<file path="config.mk">
export PLATFORM = asap7
export DESIGN_NAME = if_stage
export DESIGN_NICKNAME = d
export VERILOG_FILES = /design/src/rtl/if_stage.sv
export SDC_FILE = /design/constraint.sdc
export NUM_CORES = 1
export LEC_CHECK = 0
export ABC_AREA = 1
export BUFFER_PORTS_ARGS = -buffer_cell BUFx2_ASAP7_75t_R
export CORE_UTILIZATION = 53
export CORNER = TC
export CTS_CLUSTER_DIAMETER = 50
export DETAILED_ROUTE_END_ITERATION = 10
export GPL_ROUTABILITY_DRIVEN = 0
export HOLD_SLACK_MARGIN = 15.0
export PLACE_DENSITY = 0.76
export SLEW_MARGIN = 20
export SYNTH_ARGS = -nofsm -noshare
export SYNTH_HDL_FRONTEND = slang
export SYNTH_SLANG_ARGS = --single-unit
</file>
<file path="constraint.sdc">
# times in ps, capacitances in fF
create_clock -name clk -period 270 [get_ports clk]
set_clock_uncertainty 5 [all_clocks]
set_input_delay 13.5 -clock clk [delete_from_list [all_inputs] [get_ports clk]]
set_output_delay 13.5 -clock clk [all_outputs]
set_load 1 [all_outputs]
</file>
<file path="src/rtl/if_stage.sv">
// Instruction fetch stage: single-outstanding-request fetch FSM feeding a
// 2-entry {pc+4, instruction} FIFO, with branch redirect and flush.
module if_stage #(
  parameter logic [31:0] RESET_PC = 32'h0000_0000
) (
  input  logic        clk,
  input  logic        rst,
  input  logic        freeze,
  input  logic        br_taken,
  input  logic [31:0] br_target,
  output logic        imem_req,
  output logic [31:0] imem_addr,
  input  logic        imem_ack,
  input  logic [31:0] imem_rdata,
  output logic [31:0] instruction,
  output logic [31:0] pc_out,
  output logic        inst_valid
);

  localparam logic [1:0] ST_IDLE = 2'd0;
  localparam logic [1:0] ST_WAIT = 2'd1;
  localparam logic [1:0] ST_DROP = 2'd2;

  logic [1:0]  state_r;
  logic [1:0]  state_nxt_s;
  logic [31:0] pc_r;
  logic [31:0] pc_nxt_s;
  logic [31:0] addr_r;
  logic [31:0] addr_nxt_s;
  logic        req_r;
  logic [1:0]  count_r;
  logic [1:0]  count_nxt_s;
  logic        rd_ptr_r;
  logic        wr_ptr_r;
  logic [31:0] fifo_pc_r   [2];
  logic [31:0] fifo_inst_r [2];
  logic        valid_s;
  logic        redirect_s;
  logic        pop_s;
  logic        push_s;

  assign valid_s     = (count_r != 2'd0);
  assign redirect_s  = valid_s & br_taken & ~freeze;
  assign pop_s       = valid_s & ~freeze;

  assign imem_req    = req_r;
  assign imem_addr   = addr_r;
  assign inst_valid  = valid_s;
  assign instruction = fifo_inst_r[rd_ptr_r];
  assign pc_out      = fifo_pc_r[rd_ptr_r];

  // Fetch FSM: next state, next PC, next request address and push decision
  always_comb begin
    state_nxt_s = state_r;
    pc_nxt_s    = pc_r;
    addr_nxt_s  = addr_r;
    push_s      = 1'b0;
    case (state_r)
      ST_IDLE: begin
        if (redirect_s) begin
          pc_nxt_s    = br_target;
          addr_nxt_s  = br_target;
          state_nxt_s = ST_WAIT;
        end else if (count_r != 2'd2) begin
          addr_nxt_s  = pc_r;
          state_nxt_s = ST_WAIT;
        end else begin
          state_nxt_s = ST_IDLE;
        end
      end
      ST_WAIT: begin
        if (imem_ack) begin
          if (redirect_s) begin
            pc_nxt_s = br_target;
          end else begin
            push_s   = 1'b1;
            pc_nxt_s = addr_r + 32'd4;
          end
          state_nxt_s = ST_IDLE;
        end else if (redirect_s) begin
          // Request stays on the bus unchanged; its data will be discarded
          pc_nxt_s    = br_target;
          state_nxt_s = ST_DROP;
        end else begin
          state_nxt_s = ST_WAIT;
        end
      end
      ST_DROP: begin
        if (imem_ack) begin
          state_nxt_s = ST_IDLE;
        end else begin
          state_nxt_s = ST_DROP;
        end
      end
      default: begin
        state_nxt_s = ST_IDLE;
      end
    endcase
  end

  // FIFO occupancy: a redirect flushes everything including a same-cycle push
  always_comb begin
    count_nxt_s = count_r;
    if (redirect_s) begin
      count_nxt_s = 2'd0;
    end else begin
      case ({push_s, pop_s})
        2'b10:   count_nxt_s = count_r + 2'd1;
        2'b01:   count_nxt_s = count_r - 2'd1;
        default: count_nxt_s = count_r;
      endcase
    end
  end

  // Fetch control state and request outputs
  always_ff @(posedge clk or negedge rst) begin
    if (!rst) begin
      state_r <= ST_IDLE;
      pc_r    <= RESET_PC;
      addr_r  <= 32'd0;
      req_r   <= 1'b0;
    end else begin
      state_r <= state_nxt_s;
      pc_r    <= pc_nxt_s;
      addr_r  <= addr_nxt_s;
      req_r   <= (state_nxt_s != ST_IDLE);
    end
  end

  // FIFO pointers, count and storage
  always_ff @(posedge clk or negedge rst) begin
    if (!rst) begin
      count_r  <= 2'd0;
      rd_ptr_r <= 1'b0;
      wr_ptr_r <= 1'b0;
      for (int i = 0; i < 2; i++) begin
        fifo_pc_r[i]   <= 32'd0;
        fifo_inst_r[i] <= 32'd0;
      end
    end else begin
      count_r <= count_nxt_s;
      if (redirect_s) begin
        rd_ptr_r <= 1'b0;
        wr_ptr_r <= 1'b0;
      end else begin
        if (pop_s) begin
          rd_ptr_r <= rd_ptr_r + 1'b1;
        end
        if (push_s) begin
          wr_ptr_r              <= wr_ptr_r + 1'b1;
          fifo_pc_r[wr_ptr_r]   <= addr_r + 32'd4;
          fifo_inst_r[wr_ptr_r] <= imem_rdata;
        end
      end
    end
  end

endmodule

</file>
# After elaboration in Yosys (flattened, before gate mapping)
# Cells that the tools add are included.
# classes
addsub	5
magnitude_cmp	3
n_eq_ne	5
n_mux	31
n_bitwise	7
n_reduce_logical	11
# op_table
cell	count
$mux W32	12
$bwmux W64	2
$pmux W32 S2	1
$add A32 B3 Y32 const B	1
$demux W32 S1	1
$reduce_bool A2 Y1	6
$mux W1	9
$mux W2	4
$pmux W2 S3	1
$eq A2 B1 Y1 const B	2
$eq A2 B2 Y1 const B	2
$ge A2 B2 Y1 const B	2
$not A1 Y2	2
$pmux W2 S2	1
$reduce_and A2 Y1	2
$and A1 B1 Y1	3
$reduce_bool A3 Y1	1
$add A1 B1 Y1 const B	2
$add A2 B1 Y2 const B	1
$logic_not A2 Y1	1
$lt A2 B1 Y1 const B	1
$ne A2 B2 Y1 const B	1
$not A1 Y1	2
$sub A2 B1 Y2 const B	1
$logic_and A1 B1 Y1	1
# totals
regBits	199
input_bits	69

# Logic depth before layout (Yosys ltp)
# Gate-level depths: netlist of run 1.
# logic_depth
word_depth	9
mapped_depth	10
ltp_nobuf	9

# Worst setup path after synthesis of run 1
# Ideal clock, no wire load.
# synth_path
path_kind	reg2reg
from	register addr_r[2], in the netlist imem_addr[2]
to	register pc_r[24]
setup_ps	27.5
arrival_ps	253.8
t_required_ps	237.5
slack_ps	-16.4
path_stages_with_launch	8
path_buffers	0
synth_period_minus_slack_ps	286.4
path_cell_list	DFFASRHQNx1 -> NOR2x2 -> NAND2x2 -> NOR2x1 -> AND2x2 -> NAND2x1 -> XOR2x2 -> OAI21x1
# synth_between
elab_chain_len	4
# synth_rtl
item	line_no	source
from (decl)	28	logic [31:0] addr_r;
from (signal assigned)	125	addr_r <= addr_nxt_s;
$add A32 B3 Y32	77	pc_nxt_s = addr_r + 32'd4;
$mux W32	73	if (redirect_s) begin
$mux W32	72	if (imem_ack) begin
$pmux W32 S2	58	case (state_r)
to (signal assigned)	124	pc_r <= pc_nxt_s;
to (decl)	26	logic [31:0] pc_r;
# Every way passes these cells.
# A chain may end at the register's enable or synchronous reset.

# Worst setup path in the final report of run 1
# layout_path
from	register rd_ptr_r
to	output port pc_out[22]
# layout_between
elab_chain_len	4
# layout_rtl
item	line_no	source
from (decl)	33	logic rd_ptr_r;
from (signal assigned)	147	rd_ptr_r <= rd_ptr_r + 1'b1;
$not A1 Y2 (not written as such)	50	assign pc_out = fifo_pc_r[rd_ptr_r];
$mux W32 (not written as such) (3 in series)	50	
to (decl)	16	output logic [31:0] pc_out,
# Every way passes these cells. The select of a mux whose other input is x is not followed.

==> run_results.csv, run 1 <==
group,metric,value,unit
route,postRouteAntennaNets,0,
cells_and_area,final_cell_mix,"BUFx2, DFFASRHQNx1, TIEHIx1",
route,first_iter_violations,259,
clock_tree,cts_sinks,199,
worst_setup_path,start_kind,"register",
sta,slew_headroom,65.7,%
cells_and_area,fin_area,254,um^2
pwr,power_frac_seq,29.0,%
status,violations,"negative setup slack",
yosys,synth_compound_area_share,20.4,%
cells_and_area,area_delta_synth_final,48.6,%
clock_tree,clock_latency,90,ps
floorplan,io-pin-count,167,
yosys,yosysSeqAreaShare,44.1,%
yosys,synthAdderAreaFrac,0,%
sta,finalWorstPathRequiredPeriod,309,ps
pwr,powerDensity,24000,mW/mm^2
pwr,combPwrFrac,60.0,%
sta,fin_crit_sh,114,%
placed_design,dp.final_hpwl,2680,um
floorplan,die_area,399,um^2
sta,timing.fmax,3240,MHz
status,status,"finished with violations",
yosys,synth-simple-area-share,26.8,%
grt,grt.total_usage,13.9,%
sta,hold_viol,0,
pwr,clockPowerShare,11.1,%
yosys,yosys_warnings,1,
pwr,p_sw_share,40.9,%
worst_setup_path,critPathCaptureType,"primary output",
grt,grt_max_degree,48,
yosys,synth_comb_area_leader,"simple AND/OR/NAND/NOR gates",
clock_tree,cts_buffers,17,
grt,grt_pass1_wl,7190,um
floorplan,dieWidth,20.0,um
yosys,synth_top_area_share,44.1,%
route,drc,0,
min_path,worstHoldPathType,"primary input to register",
worst_setup_path,path_class,"register to primary output",
pwr,p_switching,2.50,mW
worst_setup_path,worstPathArrival,290,ps
pwr,internal-power,3.61,mW
floorplan,core-area,319,um^2
yosys,synth.distinct_cells,33,
sta,setup_ws,-38.9,ps
cells_and_area,diodes,0,
yosys,syn_inst,1256,
clock_tree,cts.clk_slew.worst_paths,18,ps
sta,rsz0062_at_grt,"true",
route,viasPerCell,6.84,
sta,slew_violations,0,
route,first_pass_iters,4,
cells_and_area,nNetsFinal,2125,
clock_tree,clockBufferDepth,2,
route,drt-total-wl,4850,um
yosys,synthesis.area,171,um^2
sta,worst_pin_slew,110,ps
floorplan,die_h,20.0,um
route,routedWlPerCell,2.20,um
grt,grt-ovfl-total,0,
floorplan,placementRows,66,
placed_design,dpl_cell_area,199,um^2
worst_setup_path,cp_data_required_time,252,ps
sta,setup_violations,254,
cells_and_area,drive_gt1_share,46.5,%
yosys,yosys-top-cells-area,"DFFASRHQNx1, NOR2x1, NAND2x1",
yosys,synth_area_leader_cell,"DFFASRHQNx1",
sta,tns,-5114,ps
pwr,max-vdd-ir-drop,7.82,mV
clock_tree,htreeDepth,4,
yosys,syn_area_per_cell,0.136,um^2
pwr,power.leakage,214,nW
worst_setup_path,crit_fanout,28,
yosys,ys_ff_latch,199,
clock_tree,tritoncts,"done",
placed_design,io_buffer_count,166,
floorplan,initial_utilization,53.6,%
run,maxCapViolCount,0,
route,vias,15046,
yosys,synth_xor_area_share,1.41,%
cells_and_area,mostFrequentLayoutCell,"BUFx2",
grt,grt_pass1_vias,13844,
clock_tree,cts-root-buf,"BUFx4",
==> cells by family after synthesis <==
logic type,count (synthesis)
simple gates,505
compound gates,332
buf+inv,204
flops,199
xor+xnor,15
other cells,1
==> state kept, by name, indices dropped and copies added, names as in the netlist <==
signal       cells
fifo_inst_r     64
rd_ptr_r         1
fifo_pc_r       64
count_r          2
imem_req         1
wr_ptr_r         1
pc_r            32
state_r          2
imem_addr       32
==> path summary, 6_finish.rpt <==
kind | startpoint | endpoint | slack [ps] | cells past startpoint
min reg2reg | fifo_inst_r[22]$_DFFE_PN0P_ | fifo_inst_r[22]$_DFFE_PN0P_ | 63 | 2
max in group asynchronous | rst | imem_addr[20]$_DFFE_PN0P_ | 70 | 11
min | freeze | rd_ptr_r$_DFFE_PN0P_ | 22 | 7
max | rd_ptr_r$_DFFE_PN0P_ | pc_out[22] | -39 | 5
max reg2reg | count_r[0]$_DFFE_PN0P_ | fifo_inst_r[21]$_DFFE_PN0P_ | -37 | 8
min in group asynchronous | rst | fifo_inst_r[8]$_DFFE_PN0P_ | 27 | 8
==> layout make-up <==
type	count	area, um^2
multi-input combinational	853	90.4
timing repair inverter	6	0.729
fill	1248	65.1
clock buffer	19	3.72
tap	132	3.85
inverter	130	6.24
clock inverter	12	1.98
timing repair buffer	650	63.3
tie	199	8.70
sequential	199	75.4
==> metrics by stage <==
step / utilization, % / setup WS [ps] / std cells / hold WS (ps) / power (mW)
after floorplan: - / -6.93 / 1454 / -12.7 / 3.90
after global placement: 62.2 / -14.0 / 1756 / 25.3 / 4.49
after detailed placement: 62.2 / -18.1 / 1756 / 27.4 / 4.53
after CTS: 76.3 / -25.7 / 2162 / 15.6 / 5.79
after global routing: 79.6 / -44.3 / 2200 / 18.8 / 6.29
final: 79.6 / -38.9 / 2200 / 21.6 / 6.12
==> per-layer routing <==
metal  track usage (%)  part of all wire, %  routed length, um
M5                3.31                  3.0                144
M2                30.3                   30               1470
M4                3.35                   13                614
M3                30.6                   54               2620
M6                   0                    0                  0
M7               0.210                0.062                  3
==> worst max-delay path, cell delays in order, from the launching register on <==
cell and delay (ps):
DFFASRHQNx1 60, BUFx6f 27, BUFx16f 26, NOR2x1 22
AO21x1 27, BUFx2 21
==> synthesized netlist by cell type (all sizes together) <==
library cell / number
OR3: 8
TIEHI: 1
NOR3: 2
AO21: 173
INV: 130
NAND2: 150
OR2: 1
AND2: 63
DFFASRHQN: 199
OA21: 19
AND3: 55
AOI211: 7
OAI22: 7
AOI21: 49
BUF: 74
NAND3: 10
OAI21: 73
XOR2: 15
AOI22: 4
NOR2: 215
AND4: 1
==> repair_timing <==
action | CTS | global route
setup buffers | 34 | 32
setup endpoints to repair | 202 | 261
resized for setup | 204 | 140
cloned | 36 | 9
pin swaps | 73 | 75
hold buffers | 305 | 4
hold endpoints to repair | 334 | 23
==> power groups by stage <==
| stage | clock [mW] | sequential, mW | combinational, mW |
|---|---|---|---|
| 4_1_cts | 0.675 | 1.75 | 3.37 |
| 2_1_floorplan | 0 | 1.72 | 2.18 |
| 3_5_place_dp | 0 | 1.75 | 2.78 |
| 6_report | 0.677 | 1.77 | 3.67 |
| 5_1_grt | 0.700 | 1.79 | 3.80 |
| 3_3_place_gp | 0 | 1.74 | 2.75 |
No activity file was read; power rests on OpenSTA's default activity.
==> run 2: changes to the inputs <==
--- a/config.mk
+++ b/config.mk
@@ -7,13 +7,13 @@
 export LEC_CHECK = 0
 export ABC_AREA = 1
 export BUFFER_PORTS_ARGS = -buffer_cell BUFx2_ASAP7_75t_R
-export CORE_UTILIZATION = 53
+export CORE_UTILIZATION = 50
 export CORNER = TC
 export CTS_CLUSTER_DIAMETER = 50
 export DETAILED_ROUTE_END_ITERATION = 10
 export GPL_ROUTABILITY_DRIVEN = 0
 export HOLD_SLACK_MARGIN = 15.0
-export PLACE_DENSITY = 0.76
+export PLACE_DENSITY = 0.73
 export SLEW_MARGIN = 20
 export SYNTH_ARGS = -nofsm -noshare
 export SYNTH_HDL_FRONTEND = slang
==> constraint.sdc (replaced) <==
# times in ps, capacitances in fF
create_clock -name clk -period 270 [get_ports clk]
set_clock_uncertainty 5 [all_clocks]
set_input_delay 13.5 -clock clk [delete_from_list [all_inputs] [get_ports clk]]
set_output_delay 13.5 -clock clk [all_outputs]
set_load 10 [all_outputs]
==> run_results.csv, run 2 (synthesis gave the netlist of run 1 again) <==
group,metric,value,unit
status,status,"finished with violations",
status,violations,"negative setup slack",
cells_and_area,largestRegisters,"fifo_inst_r (64), fifo_pc_r (64)",
worst_setup_path,reg2reg_slack,-41,ps
sta,finalWorstPathRequiredPeriod,311,ps
route,vias,15079,
worst_setup_path,crit_slowest_cell,"DFFASRHQNx1",
worst_setup_path,crit_fanout,26,
run,maxCapViolCount,0,
floorplan,core-area,339,um^2
route,postRouteAntennaNets,0,
placed_design,place_inst,1786,
sta,setup_violations,259,
clock_tree,tritoncts,"done",
min_path,hold_end,"rd_ptr_r$_DFFE_PN0P_",
worst_setup_path,timing.rr.end,"imem_addr[1]$_DFFE_PN0P_",
route,wl_m4,607,um
sta,slew_headroom,62.0,%
grt,grt-ovfl-total,0,
cells_and_area,mostFrequentLayoutCell,"BUFx2",
cells_and_area,drive_gt1_share,49.1,%
clock_tree,clockBufferDepth,2,
pwr,power.leakage,232,nW
cells_and_area,nNetsFinal,2148,
min_path,worstHoldPathType,"primary input to register",
worst_setup_path,path_class,"register to primary output",
floorplan,io-pin-count,167,
route,first_iter_violations,244,
sta,worst_pin_slew,122,ps
worst_setup_path,critPathCaptureType,"primary output",
min_path,hold_start,"freeze",
cells_and_area,final_cell_mix,"BUFx2, DFFASRHQNx1, TIEHIx1",
placed_design,dp.final_hpwl,2730,um
worst_setup_path,crit_path_start,"rd_ptr_r$_DFFE_PN0P_",
worst_setup_path,start_kind,"register",
floorplan,initial_utilization,50.5,%
worst_setup_path,cpPeakStageDelay,61,ps
worst_setup_path,r2r-start,"count_r[0]$_DFFE_PN0P_",
placed_design,pre_cts_slack,-16.2,ps
sta,slew_violations,0,
sta,timing.fmax,3220,MHz
pwr,powerDensity,29000,mW/mm^2
route,first_pass_iters,4,
clock_tree,clock_latency,89,ps
grt,grt_max_degree,51,
cells_and_area,diodes,0,
pwr,max-vdd-ir-drop,9.94,mV
floorplan,die_area,420,um^2
sta,tns,-6058,ps
floorplan,dieWidth,20.5,um
worst_setup_path,cp_cell_sequence,"BUFx6f, BUFx16f, NOR2x1, AO21x1, BUFx6f",
worst_setup_path,rr_worst_depth,10,
route,dr_wl_m3,2810,um
cells_and_area,instances_no_fill,2228,
worst_setup_path,cp_top_family,"buffers and inverters",
clock_tree,htreeDepth,4,
route,dr.max_layer_used,"M5",
route,viasPerCell,6.77,
worst_setup_path,worstPathArrival,292,ps
floorplan,placementRows,68,
worst_setup_path,crit_top_cell,"BUFx6f",
sta,rsz0062_at_grt,"true",
grt,grt.total_usage,13.9,%
cells_and_area,area_delta_synth_final,55.1,%
clock_tree,cts_sinks,199,
min_path,min_path_cells,7,
worst_setup_path,cp_data_required_time,252,ps
route,drt-total-wl,5080,um
route,routedWlPerCell,2.28,um
grt,grt_pass1_wl,7310,um
route,wl_m2,1530,um
grt,grt_pass1_vias,13864,
sta,fin_hold_ws,21.9,ps
clock_tree,cts_buffers,17,
route,drc,0,
worst_setup_path,critPathBufInv,3,
placed_design,io_buffer_count,166,
sta,setup_ws,-41.0,ps
clock_tree,cts-root-buf,"BUFx4",
clock_tree,cts.clk_slew.worst_paths,21,ps
sta,hold_viol,0,
floorplan,die_h,20.5,um
sta,fin_crit_sh,115,%
[run 2: power by group]
part | internal, mW | switching (mW)
clock | 0.349 | 0.363
sequential | 1.43 | 0.361
combinational | 2.34 | 2.85
[run 2: how the worst max path moves through the flow]
stage | end | slack, ps | cells after the start
finish | pc_out[30] | -41 | 5
CTS | pc_out[14] | -36 | 5
global route | pc_out[27] | -49 | 5
detailed placement | fifo_inst_r[40]$_DFFE_PN0P_ | -16 | 8
floorplan | fifo_inst_r[29]$_DFFE_PN0P_ | -24 | 8
global placement | fifo_inst_r[60]$_DFFE_PN0P_ | -13 | 8
[run 2: through the flow]
stage / power [mW] / utilization, % / instance area [um^2]
floorplan: 4.88 / - / 183
global placement: 5.52 / 59.8 / 203
detailed placement: 5.56 / 59.8 / 203
CTS: 7.29 / 74.9 / 254
global route: 7.88 / 78.3 / 265
finish: 7.69 / 78.3 / 265
[run 2: per-layer routing]
layer  GRT usage [%]  up-vias
M7                 0        -
M6                 0        0
M5              2.61        0
M4              2.63      126
M3              31.5     1233
M2              30.5     8273
M1                 -     5447
[run 2: what timing repair did]
item                       in CTS  in global routing
gates resized for setup       420                162
hold buffers                  304                  5
setup endpoints to repair     240                284
gates cloned                   36                  7
pin swaps                      40                 47
hold endpoints to repair      334                 34
setup buffers                  28                 38
[run 2: worst min-delay path: cells and delay by family]
kind,cells,cell delay (ps)
buf+inv,5,81
simple gates,1,26
compound gates,1,10
[run 2: cell type report]
class / instances / area (um^2)
Sequential cell: 199 / 75.4
Clock buffer: 21 / 4.18
Fill cell: 1382 / 73.6
Inverter: 130 / 6.25
Clock inverter: 11 / 1.43
Multi-Input combinational cell: 852 / 92.9
Timing Repair inverter: 6 / 0.729
Timing Repair Buffer: 674 / 71.9
Tie cell: 199 / 8.70
Tap cell: 136 / 3.97
==> run 3: changes to the inputs <==
--- a/config.mk
+++ b/config.mk
@@ -7,13 +7,16 @@
 export LEC_CHECK = 0
 export ABC_AREA = 1
 export BUFFER_PORTS_ARGS = -buffer_cell BUFx2_ASAP7_75t_R
-export CORE_UTILIZATION = 50
+export CELL_PAD_IN_SITES_DETAIL_PLACEMENT = 2
+export CELL_PAD_IN_SITES_GLOBAL_PLACEMENT = 2
+export CORE_UTILIZATION = 36
 export CORNER = TC
 export CTS_CLUSTER_DIAMETER = 50
 export DETAILED_ROUTE_END_ITERATION = 10
 export GPL_ROUTABILITY_DRIVEN = 0
 export HOLD_SLACK_MARGIN = 15.0
-export PLACE_DENSITY = 0.73
+export PLACE_DENSITY = 0.77
+export SETUP_SLACK_MARGIN = 30.0
 export SLEW_MARGIN = 20
 export SYNTH_ARGS = -nofsm -noshare
 export SYNTH_HDL_FRONTEND = slang
==> run_results.csv, run 3 (synthesis gave the netlist of run 1 again) <==
group,metric,value,unit
worst_setup_path,crit_path_start,"count_r[1]$_DFFE_PN0P_",
cells_and_area,drive_gt1_share,52.7,%
floorplan,die_area,567,um^2
grt,grt_pass1_wl,9230,um
sta,fin_crit_sh,116,%
route,first_pass_iters,7,
worst_setup_path,crit_path_end,"count_r[0]$_DFFE_PN0P_",
floorplan,die_h,23.8,um
pwr,combPwrFrac,67.5,%
grt,grt.total_usage,13.5,%
worst_setup_path,start_kind,"register",
worst_setup_path,path_class,"register to register",
clock_tree,clock_latency,89,ps
worst_setup_path,worstPathArrival,375,ps
cells_and_area,nNetsFinal,2195,
route,viasPerCell,7.12,
route,drt-total-wl,7920,um
worst_setup_path,timing.rr.end,"count_r[0]$_DFFE_PN0P_",
cells_and_area,area_delta_synth_final,63.2,%
placed_design,io_buffer_count,166,
route,wl_m2,2550,um
pwr,max-vdd-ir-drop,14.8,mV
min_path,worstHoldPathType,"primary input to register",
grt,grt_pass1_vias,14703,
cells_and_area,largestRegisters,"fifo_inst_r (64), fifo_pc_r (64)",
route,routedWlPerCell,3.45,um
clock_tree,clockBufferDepth,2,
placed_design,pre_cts_slack,-14.4,ps
cells_and_area,final_cell_mix,"BUFx2, DFFASRHQNx1, TIEHIx1",
cells_and_area,diodes,0,
sta,hold_viol,0,
floorplan,initial_utilization,36.4,%
sta,timing.fmax,3210,MHz
sta,slew_headroom,61.1,%
pwr,clockPowerShare,10.7,%
worst_setup_path,critPathCaptureType,"register",
worst_setup_path,reg2reg_slack,-42,ps
worst_setup_path,crit_fanout,4,
cells_and_area,instances_no_fill,2299,
clock_tree,tritoncts,"done",
placed_design,place_inst,1810,
status,violations,"negative setup slack",
route,postRouteAntennaNets,0,
cells_and_area,mostFrequentLayoutCell,"BUFx2",
floorplan,placementRows,80,
sta,slew_violations,0,
route,drc,0,
sta,worst_pin_slew,124,ps
floorplan,io-pin-count,167,
sta,fin_hold_ws,16.3,ps
pwr,internal-power,4.51,mW
pwr,p_sw_share,46.8,%
route,first_iter_violations,287,
grt,grt_max_degree,51,
route,vias,16371,
route,dr_wl_m3,4530,um
floorplan,dieWidth,23.8,um
pwr,p_switching,3.97,mW
sta,setup_ws,-41.9,ps
clock_tree,cts-root-buf,"BUFx8",
pwr,power_frac_seq,21.8,%
worst_setup_path,r2r-start,"count_r[1]$_DFFE_PN0P_",
cells_and_area,nFillCells,3117,
clock_tree,cts.clk_slew.worst_paths,19,ps
placed_design,dp.final_hpwl,3340,um
floorplan,core-area,470,um^2
clock_tree,cts_sinks,199,
pwr,powerDensity,30400,mW/mm^2
worst_setup_path,rr_worst_depth,10,
status,status,"finished with violations",
sta,setup_violations,262,
sta,finalWorstPathRequiredPeriod,312,ps
sta,rsz0062_at_grt,"true",
run,maxCapViolCount,0,
worst_setup_path,cp_data_required_time,333,ps
clock_tree,htreeDepth,4,
grt,grt-ovfl-total,0,
clock_tree,cts_buffers,17,
pwr,power.leakage,257,nW
route,wl_m4,595,um
[run 3: changes by cell type in the layout (fill, tap and decap cells not counted), moves of 20 or more]
| cell | change |
|---|---|
| BUFx2 | -43 |
| BUFx3 | +46 |
| BUFx6f | +23 |
| BUFx10 | -20 |
| BUFx12f | +25 |
| INVx1 | -31 |
[run 3: how the worst min path moves through the flow]
stage	from	end	depth (start not counted)
finish	imem_rdata[13]	fifo_inst_r[45]$_DFFE_PN0P_	6
global route	imem_rdata[13]	fifo_inst_r[45]$_DFFE_PN0P_	6
CTS	br_target[15]	imem_addr[15]$_DFFE_PN0P_	7
detailed placement	rst	pc_r[21]$_DFFE_PN0P_	1
global placement	rst	pc_r[21]$_DFFE_PN0P_	1
floorplan	rst	count_r[0]$_DFFE_PN0P_	0
[run 3: repair_timing]
item | in CTS | in global routing
hold buffers | 275 | 5
setup endpoints to repair | 295 | 295
endpoints found under the hold margin | 332 | 21
setup buffers | 37 | 92
pin swaps | 47 | 67
resized for setup | 427 | 311
gates cloned | 37 | 9
[run 3: metal layers]
metal / part of all wire (%) / global-route usage [%]
M2: 32 / 27.8
M3: 57 / 31.3
M4: 7.5 / 3.49
M5: 3.1 / 2.69
M6: 0 / 0
M7: 0 / 0
[run 3: metrics by stage]
step	util, %	setup TNS [ps]	power (mW)	area [um^2]
final	59.5	-7940	8.48	279
after global routing	59.5	-9617	8.67	279
after CTS	54.4	-4570	7.45	255
after detailed placement	43.2	-1122	5.63	203
after global placement	43.2	-584	5.57	203
after floorplan	-	-3674	4.89	183
[run 3: worst max-delay path: stages (launching register included)]
cell	delay (ps)
DFFASRHQNx1	74
NAND2x2	25
AND3x4	34
BUFx6f	22
BUFx12f	18
BUFx12f	19
INVx8	9
BUFx6f	17
AND3x4	29
NAND2x1	15
OA21x2	23
[run 3: area by class of cell]
cell class	instances	area (um^2)	area share [%]
Sequential cell	199	75.4	27.0
Timing Repair Buffer	723	81.2	29.1
Clock buffer	18	5.51	1.97
Clock inverter	14	2.81	1.01
Timing Repair inverter	4	0.467	0.167
Multi-Input combinational cell	852	93.6	33.5
Tie cell	199	8.70	3.11
Tap cell	160	4.67	1.67
Inverter	130	7.06	2.53
[run 3: power by group through the flow]
stage / registers, mW / clock network, mW / logic [mW]
after global routing: 1.86 / 0.932 / 5.87
after global placement: 1.75 / 0 / 3.82
final: 1.85 / 0.906 / 5.73
after CTS: 1.77 / 0.896 / 4.78
after detailed placement: 1.76 / 0 / 3.87
after floorplan: 1.73 / 0 / 3.16
